**src/rtl/hazard_stall_controller.sv**
```systemverilog
// hazard_stall_controller: load-use stall/bubble generator with multi-cycle bubbles, branch flush,
// debug freeze via hold registers and a saturating stall-cycle counter.
module hazard_stall_controller #(
  parameter int CANT_BITS_ADDR_REGISTROS = 5,
  parameter int LOAD_LATENCY             = 1,
  parameter int CANT_BITS_STATS          = 16
) (
  input  logic                                i_clock,
  input  logic                                i_reset,
  input  logic                                i_enable_etapa,
  input  logic [CANT_BITS_ADDR_REGISTROS-1:0] i_rs_id,
  input  logic [CANT_BITS_ADDR_REGISTROS-1:0] i_rt_id,
  input  logic                                i_uses_rt_id,
  input  logic [CANT_BITS_ADDR_REGISTROS-1:0] i_registro_destino_ex,
  input  logic                                i_read_mem_ex,
  input  logic                                i_disable_for_exception,
  input  logic                                i_branch_taken_id,
  input  logic                                i_clear_stats,
  output logic                                o_stall,
  output logic                                o_bit_burbuja,
  output logic                                o_flush_if_id,
  output logic                                o_led,
  output logic [CANT_BITS_STATS-1:0]          o_stall_count
);
  typedef enum logic {IDLE, STALL} state_t;
  state_t                     state_q, state_d;
  logic [3:0]                 cnt_q, cnt_d;
  logic [CANT_BITS_STATS-1:0] count_q, count_d;
  logic                       stall_hold_q, flush_hold_q, led_hold_q;
  logic                       hz, stall_c, flush_c;
  assign hz = i_read_mem_ex & (i_registro_destino_ex != '0)
            & ((i_registro_destino_ex == i_rs_id) | (i_uses_rt_id & (i_registro_destino_ex == i_rt_id)))
            & ~i_disable_for_exception;
  always_comb begin
    state_d = state_q;
    cnt_d   = cnt_q;
    stall_c = hz;
    flush_c = i_branch_taken_id & ~hz & ~i_disable_for_exception;
    if (state_q == STALL) begin
      stall_c = ~i_disable_for_exception;
      flush_c = 1'b0;
      if (i_disable_for_exception) begin
        state_d = IDLE;
        cnt_d   = 4'd0;
      end else if (cnt_q == 4'd1) begin
        state_d = IDLE;
      end else begin
        cnt_d = cnt_q - 4'd1;
      end
    end else if (hz && LOAD_LATENCY > 1) begin
      state_d = STALL;
      cnt_d   = 4'(LOAD_LATENCY - 1);
    end
  end
  assign count_d = i_clear_stats ? '0
                 : (stall_c && !(&count_q)) ? count_q + {{(CANT_BITS_STATS-1){1'b0}}, 1'b1}
                 : count_q;
  always_ff @(posedge i_clock or negedge i_reset) begin
    if (!i_reset) begin
      state_q      <= IDLE;
      cnt_q        <= 4'd0;
      count_q      <= '0;
      stall_hold_q <= 1'b0;
      flush_hold_q <= 1'b0;
      led_hold_q   <= 1'b1;
    end else if (i_enable_etapa) begin
      state_q      <= state_d;
      cnt_q        <= cnt_d;
      count_q      <= count_d;
      stall_hold_q <= stall_c;
      flush_hold_q <= flush_c;
      led_hold_q   <= ~stall_c;
    end
  end
  // reset overrides the combinational path so outputs are clean while reset is held
  assign o_stall       = !i_reset ? 1'b0 : i_enable_etapa ? stall_c  : stall_hold_q;
  assign o_bit_burbuja = !i_reset ? 1'b0 : i_enable_etapa ? stall_c  : stall_hold_q;
  assign o_flush_if_id = !i_reset ? 1'b0 : i_enable_etapa ? flush_c  : flush_hold_q;
  assign o_led         = !i_reset ? 1'b1 : i_enable_etapa ? ~stall_c : led_hold_q;
  assign o_stall_count = count_q;
endmodule
```
**config.mk**
```make
export PLATFORM = ihp-sg13g2
export DESIGN_NAME = hazard_stall_controller
export DESIGN_NICKNAME = d
export VERILOG_FILES = /design/src/rtl/hazard_stall_controller.sv
export SDC_FILE = /design/constraint.sdc
export NUM_CORES = 1
export LEC_CHECK = 0
export BUFFER_PORTS_ARGS = -buffer_cell sg13g2_buf_2
export CAP_MARGIN = 20
export CORE_MARGIN = 20
export CORE_UTILIZATION = 54
export DETAILED_ROUTE_END_ITERATION = 8
export PLACE_DENSITY = 0.82
export SYNTH_ARGS = -nofsm -noshare
export SYNTH_HDL_FRONTEND = slang
export SYNTH_SLANG_ARGS = --single-unit
```
**constraint.sdc**
```tcl
create_clock -name i_clock -period 1.7 [get_ports i_clock]
set_input_delay 0.34 -clock i_clock [delete_from_list [all_inputs] [get_ports i_clock]]
set_output_delay 0.34 -clock i_clock [all_outputs]
set_load 0.005 [all_outputs]
```
==> results of run 1 <==
-- worst max-delay path, cell delays in order --
cell and delay, ps:
sg13g2_buf_8 60, sg13g2_xor2_1 110, sg13g2_nor4_2 150, sg13g2_a22oi_1 110
sg13g2_o21ai_1 130, sg13g2_and2_1 130, sg13g2_mux2_1 130, sg13g2_nand2_1 90
sg13g2_buf_2 100
-- worst max-delay path by stage --
stage | from | endpoint | slack, ps | cells after the start
after floorplan | i_registro_destino_ex[0] | o_stall | 150 | 8
after global placement | i_registro_destino_ex[0] | o_bit_burbuja | 50 | 9
after detailed placement | i_registro_destino_ex[0] | o_stall | 8 | 9
after CTS | i_registro_destino_ex[1] | o_flush_if_id | 7 | 8
after global routing | i_rt_id[1] | o_led | -40 | 9
final | i_rt_id[1] | o_led | 30 | 9
-- logic make-up after synthesis --
logic type | count (synthesis) | synth area share, %
buffers and inverters | 14 | 4.00
AOI/OAI and AO/OA | 33 | 12.0
DFF | 24 | 43.9
xor gates and xnor gates | 14 | 7.59
and+or+nand+nor | 82 | 28.4
muxes | 6 | 4.07
-- flip-flops by register name, summed over array words and instances (netlist names) --
name	count
flush_hold_q	1
state_q	1
led_hold_q	1
cnt_q	4
o_stall_count	16
stall_hold_q	1
-- power breakdown --
| group | internal (W) | switching, W |
|---|---|---|
| Clock | 0.000109 | 0.000120 |
| Combinational | 0.0000485 | 0.0000445 |
| Sequential | 0.000761 | 0.000000818 |
| Total | 0.000918 | 0.000165 |
-- routing by layer --
metal / wire length, um / global-route usage (%)
Metal2: 3390 / 18.1
Metal4: 201 / 0
Metal3: 2580 / 10.1
Metal5: 0 / 0
-- stage by stage --
stage               cell area (um^2)  setup slack (ps)
detailed placement              3100              7.51
CTS                             3170              6.78
global placement                3100              51.0
finish                          3360              30.1
global route                    3360             -37.1
floorplan                       2680               154
-- placed cells by master, fill, tap and decap left out, drive strengths merged, types with 3 or more instances in the layout --
cell | synthesis | final
a21o | 4 | 4
a21oi | 3 | 3
a22oi | 3 | 3
and2 | 12 | 12
and3 | 3 | 3
buf | 4 | 66
dfrbpq | 24 | 24
inv | 10 | 10
mux2 | 6 | 6
nand2 | 19 | 19
nand3 | 13 | 13
nand3b | 4 | 4
nand4 | 5 | 5
nor2 | 11 | 11
nor3 | 5 | 5
nor4 | 3 | 3
o21ai | 23 | 23
xor2 | 12 | 12
-- what timing repair did --
item | 4_1_cts | 5_1_grt
hold endpoints to repair | 0 | 0
gates resized for setup | 0 | 10
setup buffers | 0 | 6
setup endpoints to repair | 0 | 15
-- cell type report --
cell class	instances	area, um^2	share of cell area, %
Multi-Input combinational cell	135	1410	42.0
Timing Repair Buffer	61	646	19.2
Sequential cell	24	1180	35.0
Clock buffer	5	72.6	2.16
Inverter	10	54.4	1.62
==> Implementation_results.wiki, run 1 <==
{| class="wikitable"
! Metric !! Value
|-
| Status || completed
|-
| Fin. Hold Viols || 0
|-
| Pre-Repair DR Iteration Count || 4
|-
| Worst-Margin Slew || 253 ps
|-
| Number of clock sinks || 24
|-
| Violation count after the first detailed-routing iteration || between 90 and 100
|-
| Sum of negative setup slack || 0 ps
|-
| Post-detail-place hpwl || 4.66 mm
|-
| Layout overhead on the synthesized area || 25.6%
|-
| Vert. Die Dim || between 100 and 150 um
|-
| Reg-to-reg slack, setup || between 100 and 150 ps
|-
| Starting density of the core || 59.4%
|-
| Tap cells || 0
|-
| Reported max-cap violation count || 0
|-
| Total number of nets in the final design || 260
|-
| RSZ-0062 raised after global routing || yes
|-
| GRT Residual Overflow || 0
|-
| Sum of routed wire length over all layers || 6.18 mm
|-
| Data required, critical path || around 1400 ps
|-
| Width of the die || 110 um
|-
| Number of remaining DRC errors || 0
|-
| Endpoint class of the critical path || output port
|-
| TritonCTS clock tree || built
|-
| Synthesized flop and latch total || 24
|-
| Final period util || between 90% and 100%
|-
| Final Power || 0.00108 W
|-
| Proportion of netlist area held by the largest area contributor || between 40% and 50%
|-
| # IOs || 43
|-
| Standard cell core area || approximately 4500 um^2
|-
| Register-to-Register Path Depth || 9
|-
| Library cell with the highest instance count after synthesis || sg13g2_dfrbpq_1
|-
| Post-synthesis sequential area ratio || 43.9%
|-
| Hold path startpoint || state_q$_DFFE_PN0P_
|-
| Synth cell types || 29
|-
| Total die area || 12200 um^2
|-
| Total routing usage reported by global routing || under 10%
|-
| Worst setup SP type || input pin
|-
| Hold-fix buffers at CTS || 0
|-
| Peak clock frequency supported by timing || 0.599 GHz
|-
| Number of global-route vias before repair || 1439
|-
| Count of port buffers added during placement || between 40 and 50
|-
| Worst-path fanout max || 2
|-
| Min-Delay Path Depth || 1
|-
| Power density over the cells || 323 nW/um^2
|-
| Fill cell total of the finished layout || between 150 and 200
|-
| Maximum buffer depth of the clock tree || 2
|-
| Total of warnings raised by yosys || 1
|-
| Routability congestion estimate from global placement || 0.589
|-
| Syn Nets || ~200
|-
| Pin count of the biggest net entering global routing || 9
|-
| P_leak || 94.3 nW
|-
| Total vias in the final route || 1443
|-
| Max-slew headroom at the worst pin || about nine tenths
|-
| Clock-pin slew on the worst setup and hold paths || around 50 ps
|-
| Clock Latency Late Sink || 190 ps
|-
| Global-route wire length before repair || slightly above 9 mm
|-
| Main flop type after synthesis || sg13g2_dfrbpq_1
|-
| Min cycle time layout || 1670 ps
|-
| Peak ir drop on the vdd network || 0.00161 V
|-
| Synth area leaders || sg13g2_dfrbpq_1 (44%), sg13g2_o21ai_1 (7.8%), sg13g2_xor2_1 (6.5%)
|-
| CTS H-Tree Depth || 2
|-
| Launch point of the worst reg-to-reg path || o_stall_count[1]$_DFFE_PN0P_
|-
| Cell count after synthesis || 173
|-
| Worst min-delay path category || flip-flop to flip-flop
|-
| Critical path class || input pin to output port
|-
| Share of final-layout standard cells stronger than drive strength 1 || a little under a quarter
|-
| Worst hold margin || 304 ps
|-
| Library cell with the largest summed area after synthesis || sg13g2_dfrbpq_1
|-
| Initial antenna violation count || 0
|-
| Number of antenna cells inserted || 0
|-
| Clock buffers created by TritonCTS || 5
|-
| Number of rows in the core area || 17
|-
| CTS Root Cell || sg13g2_buf_4
|-
| Mean routed wirelength per cell || 26.3 um
|-
| List of most frequent post-synthesis cells || sg13g2_dfrbpq_1 (24), sg13g2_o21ai_1 (23), sg13g2_nand2_1 (19)
|-
| Vias per std cell || around 6.1
|-
| Arrival time at the worst endpoint || approximately 1300 ps
|-
| Number of antenna-violating nets in the routed design || 0
|-
| Summed instance area of the synthesized netlist || 2680 um^2
|-
| Syn Area/Cell || 15.5 um^2
|-
| Final instance count without filler cells || about 240
|-
| Utilization of the core after routing || 74.6%
|-
| Worst clock skew || about 4.3 ps
|-
| Number of instances in the placed design || 224
|-
| Max-slew violation count || 0
|-
| FF-to-FF End || o_stall_count[6]$_DFFE_PN0P_
|-
| Hold-critical path endpoint || state_q$_DFFE_PN0P_
|-
| Setup violations, final || 0
|-
| Pins over their fanout limit || 0
|}
Power figures use the tool's default switching activity.
==> run 2: changes to the inputs <==
Settings changed: SETUP_SLACK_MARGIN from default to 0.1.
==> run 2 against run 1 <==
Combinational power rose by 2%. Clock skew barely moved. Worst hold slack got worse by 3.7 ps. Critical path depth did not move. Largest power group unchanged.
==> Implementation_results.wiki, run 2 (synthesized netlist as in run 1, its figures left out) <==
{| class="wikitable"
! Metric !! Value
|-
| Arrival time at the worst endpoint || 1320 ps (about the same)
|-
| Fin. Hold Viols || 0 (unchanged)
|-
| Worst-path fanout max || 2 (unchanged)
|-
| Vias per std cell || 6.19 (+0.86%)
|-
| Final period util || 97.7% (-0.57 points)
|-
| Start point of the critical path || i_rt_id[2]
|-
| Status || completed
|-
| RSZ-0062 raised after global routing || yes
|-
| Clock buffers created by TritonCTS || 5 (unchanged)
|-
| Layout overhead on the synthesized area || 26.9%
|-
| Vert. Die Dim || 110 um (unchanged)
|-
| Critical path class || input pin to output port
|-
| CTS Root Cell || sg13g2_buf_4
|-
| Most frequent standard cell in the layout excluding fill and tap cells || sg13g2_buf_2
|-
| Sum of routed wire segments on Metal2 || 3.32 mm (-2.2%)
|-
| Peak clock frequency supported by timing || 0.602 GHz (+0.58%)
|-
| Worst-Margin Slew || 246 ps (-6.83 ps)
|-
| Commonest cells after routing, fill and taps aside || sg13g2_buf_2 (39), sg13g2_dfrbpq_1 (24), sg13g2_o21ai_1 (23)
|-
| Share of final-layout standard cells stronger than drive strength 1 || 22.7% (-0.72 points)
|-
| Reported max-cap violation count || 0 (unchanged)
|-
| Power density over the cells || 319 nW/um^2 (-1.0%)
|-
| Detailed-routed wire length on Metal4 || 273 um (+36%)
|-
| Worst setup SP type || input pin
|-
| Hold-fix buffers at CTS || 0 (unchanged)
|-
| Pre-Repair DR Iteration Count || 4 (unchanged)
|-
| Number of antenna cells inserted || 0 (unchanged)
|-
| Violation count after the first detailed-routing iteration || 109 (+11%)
|-
| GRT Residual Overflow || 0 (unchanged)
|-
| Total die area || 12200 um^2 (unchanged)
|-
| Global-route wire length before repair || 9.37 mm (+0.94%)
|-
| Launch point of the worst reg-to-reg path || o_stall_count[1]$_DFFE_PN0P_
|-
| Endpoint class of the critical path || output port
|-
| Min cycle time layout || 1660 ps (-9.70 ps)
|-
| Max-slew violation count || 0 (unchanged)
|-
| Number of global-route vias before repair || 1445 (+0.42%)
|-
| Initial antenna violation count || 0 (unchanged)
|-
| Starting density of the core || 59.4% (unchanged)
|-
| Reg-to-reg slack, setup || 190 ps (+50 ps)
|-
| Routability congestion estimate from global placement || 0.589 (unchanged)
|-
| Post-layout instance area || 3400 um^2 (+1.1%)
|-
| Number of antenna-violating nets in the routed design || 0 (unchanged)
|-
| Width of the die || 110 um (unchanged)
|-
| TritonCTS clock tree || built
|-
| Cell Area, Placed || 3100 um^2 (unchanged)
|-
| Register-to-Register Path Depth || 9 (unchanged)
|-
| Clock Latency Late Sink || 190 ps (about the same)
|-
| P_leak || 93.2 nW (-1.1%)
|-
| Worst min-delay path category || flip-flop to flip-flop
|-
| Count of port buffers added during placement || 42 (unchanged)
|-
| Largest register FFs || 16 (unchanged)
|-
| Setup violations, final || 0 (unchanged)
|-
| Metal3 routed wirelength || 2.62 mm (+1.6%)
|-
| Pin count of the biggest net entering global routing || 9 (unchanged)
|-
| Total routing usage reported by global routing || 6.86% (+0.084 points)
|-
| Pins over their fanout limit || 0 (unchanged)
|-
| FF-to-FF End || o_stall_count[6]$_DFFE_PN0P_
|-
| Mean routed wirelength per cell || 26.1 um (-0.64%)
|-
| Number of clock sinks || 24 (unchanged)
|-
| Total number of nets in the final design || 263 (+1.2%)
|-
| Clock-pin slew on the worst setup and hold paths || 50 ps (about the same)
|-
| Tap cells || 0 (unchanged)
|-
| Data required, critical path || 1360 ps (about the same)
|-
| Worst clock skew || 3.83 ps (-0.461 ps)
|-
| Final Power || 0.00108 W (about the same)
|-
| Total vias in the final route || 1474 (+2.1%)
|-
| Standard cell core area || 4500 um^2 (unchanged)
|-
| Number of remaining DRC errors || 0 (unchanged)
|-
| Post-detail-place hpwl || 4.66 mm (unchanged)
|-
| # IOs || 43 (unchanged)
|-
| Max-slew headroom at the worst pin || 90.2% (+0.27 points)
|-
| Crit path capture || o_bit_burbuja
|-
| Sum of routed wire length over all layers || 6.21 mm (+0.63%)
|-
| CTS H-Tree Depth || 2 (unchanged)
|-
| Maximum buffer depth of the clock tree || 2 (unchanged)
|-
| Number of rows in the core area || 17 (unchanged)
|-
| Peak ir drop on the vdd network || 0.00171 V (+6.3%)
|}
==> run 2: area by class of cell <==
class                   count  area, um^2
multi-input cells         135        1400
fillers                   196        1110
flip-flops and latches     24        1180
repair buffers             64         689
inverters                  10        54.4
clock buffers               5        72.6
==> run 2: repair_timing <==
action,CTS,global route
endpoints found under the setup margin,9,14
pin swaps,8,14
resized for setup,3,7
setup buffers,3,6
==> run 2: metrics by stage <==
step	instances	TNS (ps)	setup WS, ps	hold WS (ps)	utilization, %
floorplan	173	0	154	265	-
global placement	224	0	51.0	278	68.9
detailed placement	224	0	7.51	290	68.9
CTS	232	0	47.4	304	72.1
global route	238	-69.9	-28.4	322	75.4
finish	238	0	39.8	301	75.4
==> run 2: per-layer routing <==
metal | part of all wire [%] | track usage [%] | vias to the layer above
Metal1 | - | - | 755
Metal2 | 53 | 18.3 | 675
Metal3 | 42 | 10.1 | 44
Metal4 | 4.4 | 0.196 | 0
Metal5 | 0 | 0 | -
==> run 2: power by group <==
group	internal (W)	switching (W)
logic	0.0000504	0.0000443
registers	0.000761	0.000000797
clock network	0.000108	0.000119
==> run 2: worst max-delay path: stages <==
cell and delay, ps:
sg13g2_buf_16 60, sg13g2_xor2_1 120, sg13g2_nor4_2 160, sg13g2_a22oi_1 110
sg13g2_o21ai_1 130, sg13g2_and2_1 130, sg13g2_mux2_1 100, sg13g2_and2_1 100
sg13g2_buf_2 80
==> run 2: worst min path at each step <==
stage	start	to	slack [ps]	cells past startpoint
after detailed placement	state_q$_DFFE_PN0P_	state_q$_DFFE_PN0P_	290	1
final	state_q$_DFFE_PN0P_	state_q$_DFFE_PN0P_	300	1
after global placement	state_q$_DFFE_PN0P_	state_q$_DFFE_PN0P_	280	1
after CTS	state_q$_DFFE_PN0P_	state_q$_DFFE_PN0P_	300	1
after floorplan	state_q$_DFFE_PN0P_	state_q$_DFFE_PN0P_	260	1
after global routing	state_q$_DFFE_PN0P_	state_q$_DFFE_PN0P_	320	1
==> run 3: changes to the inputs <==
Settings changed: CORE_UTILIZATION 54 to 50, PLACE_DENSITY 0.82 to 0.76.
==> run 3 against run 2 <==
The run now ends with setup timing unresolved. Global-route usage up 0.36 points. Via count up 5.2%. Final cell count up 2.5%. Largest cell class unchanged. Highest routed layer unchanged.
==> Implementation_results.wiki, run 3 (synthesized netlist as in run 1, its figures left out) <==
{| class="wikitable"
! Metric !! Value
|-
| Total vias in the final route || 1551 (+5.2%)
|-
| Arrival time at the worst endpoint || 1400 ps (+80 ps)
|-
| Worst clock skew || 2.99 ps (-0.843 ps)
|-
| Cell at the slowest stage of the critical path || sg13g2_nor4_2
|-
| Width of the die || 113 um (+2.5%)
|-
| Number of rows in the core area || 18 (+1)
|-
| CTS H-Tree Depth || 2 (unchanged)
|-
| Utilization of the core after routing || 70.0% (-5.5 points)
|-
| Count of port buffers added during placement || 42 (unchanged)
|-
| Number of remaining DRC errors || 0 (unchanged)
|-
| Comb power frac || 9.3% (+0.6 points)
|-
| # IOs || 43 (unchanged)
|-
| Violation count after the first detailed-routing iteration || 132 (+21%)
|-
| Number of antenna cells inserted || 0 (unchanged)
|-
| Fin. Hold Viols || 0 (unchanged)
|-
| FF/Latch Area || 1180 um^2 (+0.15%)
|-
| Routability congestion estimate from global placement || 0.510 (-13%)
|-
| Total number of nets in the final design || 269 (+2.3%)
|-
| Global-route wire length before repair || 9.95 mm (+6.2%)
|-
| Number of global-route vias before repair || 1537 (+6.4%)
|-
| Vert. Die Dim || 113 um (+2.5%)
|-
| Max-slew violation count || 0 (unchanged)
|-
| Most frequent standard cell in the layout excluding fill and tap cells || sg13g2_buf_2
|-
| RSZ-0062 raised after global routing || yes
|-
| Reported max-cap violation count || 0 (unchanged)
|-
| Number of antenna-violating nets in the routed design || 0 (unchanged)
|-
| Clock-pin slew on the worst setup and hold paths || 40 ps (about the same)
|-
| Total routing usage reported by global routing || 7.23% (+0.36 points)
|-
| Violated checks || setup timing
|-
| Standard cell core area || 4960 um^2 (+10%)
|-
| Worst-Margin Slew || 238 ps (-8.89 ps)
|-
| Setup violations, final || 5 (+5)
|-
| Largest register FFs || 16 (unchanged)
|-
| Cell family with most CP delay || simple AND/OR/NAND/NOR gates
|-
| Pins over their fanout limit || 0 (unchanged)
|-
| Initial antenna violation count || 0 (unchanged)
|-
| Count of buffer and inverter cells on the critical path || 3 (+1)
|-
| Layout overhead on the synthesized area || 29.8%
|-
| Cell repeated most along the worst path || sg13g2_and2_1
|-
| Clock Latency Late Sink || 190 ps (about the same)
|-
| Place WS || 9.12 ps (+1.61 ps)
|-
| Critical path class || input pin to output port
|-
| Data required, critical path || 1360 ps (about the same)
|-
| Post-detail-place hpwl || 4.73 mm (+1.6%)
|-
| TritonCTS clock tree || built
|-
| Starting density of the core || 53.9% (-5.5 points)
|-
| CTS Root Cell || sg13g2_buf_4
|-
| Min cycle time layout || 1740 ps (+78.9 ps)
|-
| Mean routed wirelength per cell || 26.9 um (+2.9%)
|-
| Status || finished with violations
|-
| Maximum buffer depth of the clock tree || 2 (unchanged)
|-
| Peak clock frequency supported by timing || 0.575 GHz (-4.5%)
|-
| GRT Residual Overflow || 0 (unchanged)
|-
| Endpoint class of the critical path || output port
|-
| Pin count of the biggest net entering global routing || 9 (unchanged)
|-
| Share of final-layout standard cells stronger than drive strength 1 || 26.6% (+4.0 points)
|-
| Vias per std cell || 6.36 (+2.6%)
|-
| Worst min-delay path category || flip-flop to flip-flop
|-
| Total die area || 12800 um^2 (+5.1%)
|-
| Sum of negative setup slack || -117 ps (-117 ps)
|-
| Max-slew headroom at the worst pin || 90.5% (+0.35 points)
|-
| Internal portion of total power || 0.000925 W (+0.47%)
|-
| Sw Share || 14.9% (-0.21 points)
|-
| Hold-fix buffers at CTS || 0 (unchanged)
|-
| Largest stage delay on the critical path || 150 ps (about the same)
|-
| Sequential cell fraction of total power || 70.2% (about the same)
|-
| Number of clock sinks || 24 (unchanged)
|-
| Part of the power in the clock network || 20.5% (-0.5 points)
|-
| Worst setup SP type || input pin
|-
| Power density over the cells || 313 nW/um^2 (-2.0%)
|-
| Final period util || 102% (+4.6 points)
|-
| Pre-Repair DR Iteration Count || 4 (unchanged)
|-
| Clock buffers created by TritonCTS || 5 (unchanged)
|-
| Commonest cells after routing, fill and taps aside || sg13g2_buf_2 (43), sg13g2_o21ai_1 (23), sg13g2_dfrbpq_1 (23)
|-
| Sum of routed wire length over all layers || 6.56 mm (+5.5%)
|-
| Worst-path fanout max || 2 (unchanged)
|-
| Peak ir drop on the vdd network || 0.00235 V (+37%)
|-
| P_leak || 116 nW (+24%)
|-
| Final setup margin || -39.0 ps (-78.9 ps)
|-
| Cell-by-cell trace of the critical path || buf_8 > xor2_1 > nor4_2 > a22oi_1 > o21ai_1 > buf_1 > and2_1 > mux2_1 > and2_1 > buf_2
|-
| Fill cell total of the finished layout || 241 (+23%)
|-
| Area of combinational cells with multiple inputs || 1420 um^2 (+1.4%)
|-
| Switching pwr || 0.000162 W (-1.2%)
|-
| Tap cells || 0 (unchanged)
|}
-- run 3: changes by cell type in the layout (fill, tap and decap cells not counted), moves of 2 or more --
| cell | delta |
|---|---|
| sg13g2_buf_2 | +4 |
| sg13g2_buf_8 | +3 |
| sg13g2_a21oi_2 | +2 |
| sg13g2_a21oi_1 | -2 |
-- run 3: final timing paths --
| check | slack [ps] | cells past startpoint | from | end |
|---|---|---|---|---|
| worst max-delay path | -40 | 10 | i_rt_id[1] | o_bit_burbuja |
| min in group asynchronous | 360 | 1 | i_reset | flush_hold_q$_DFF_PN0_ |
| worst min register to register | 310 | 1 | cnt_q[3]$_DFFE_PN0P_ | cnt_q[3]$_DFFE_PN0P_ |
| max in group asynchronous | 800 | 3 | i_reset | o_stall_count[0]$_DFFE_PN0P_ |
| worst min-delay path | 310 | 1 | cnt_q[3]$_DFFE_PN0P_ | cnt_q[3]$_DFFE_PN0P_ |
| worst max register to register | 180 | 9 | o_stall_count[3]$_DFFE_PN0P_ | o_stall_count[7]$_DFFE_PN0P_ |
-- run 3: power by group through the flow --
stage,sequential (W),combinational [W],clock (W)
finish,0.000763,0.000101,0.000223
global route,0.000762,0.000108,0.000252
CTS,0.000762,0.0000888,0.000228
detailed placement,0.000772,0.0000750,0
global placement,0.000772,0.0000713,0
floorplan,0.000773,0.0000334,0
-- run 3: final cells by class --
type                            instances  area share, %
Inverter                               10           1.57
Multi-Input combinational cell        135           41.0
Sequential cell                        24           33.9
Clock buffer                            5           2.09
Timing Repair Buffer                   70           21.4
-- run 3: metrics by stage --
step / std cells / total power, W / cell area [um^2] / hold WS [ps]
finish: 244 / 0.00109 / 3470 / 313
global route: 244 / 0.00112 / 3470 / 322
global placement: 226 / 0.000843 / 3110 / 278
detailed placement: 226 / 0.000847 / 3110 / 296
floorplan: 173 / 0.000806 / 2680 / 265
CTS: 239 / 0.00108 / 3340 / 309
-- run 3: metal layers --
layer / GRT usage [%] / wire length [um] / vias to the layer above
Metal3: 9.62 / 2320 / 90
Metal4: 1.22 / 628 / 0
Metal2: 19.6 / 3610 / 690
Metal5: 0 / 0 / -
Metal1: - / - / 771
-- run 3: repair_timing --
action	in CTS	in global routing
resized for setup	8	16
setup buffers	8	5
pin swaps	11	15
endpoints found under the setup margin	4	19
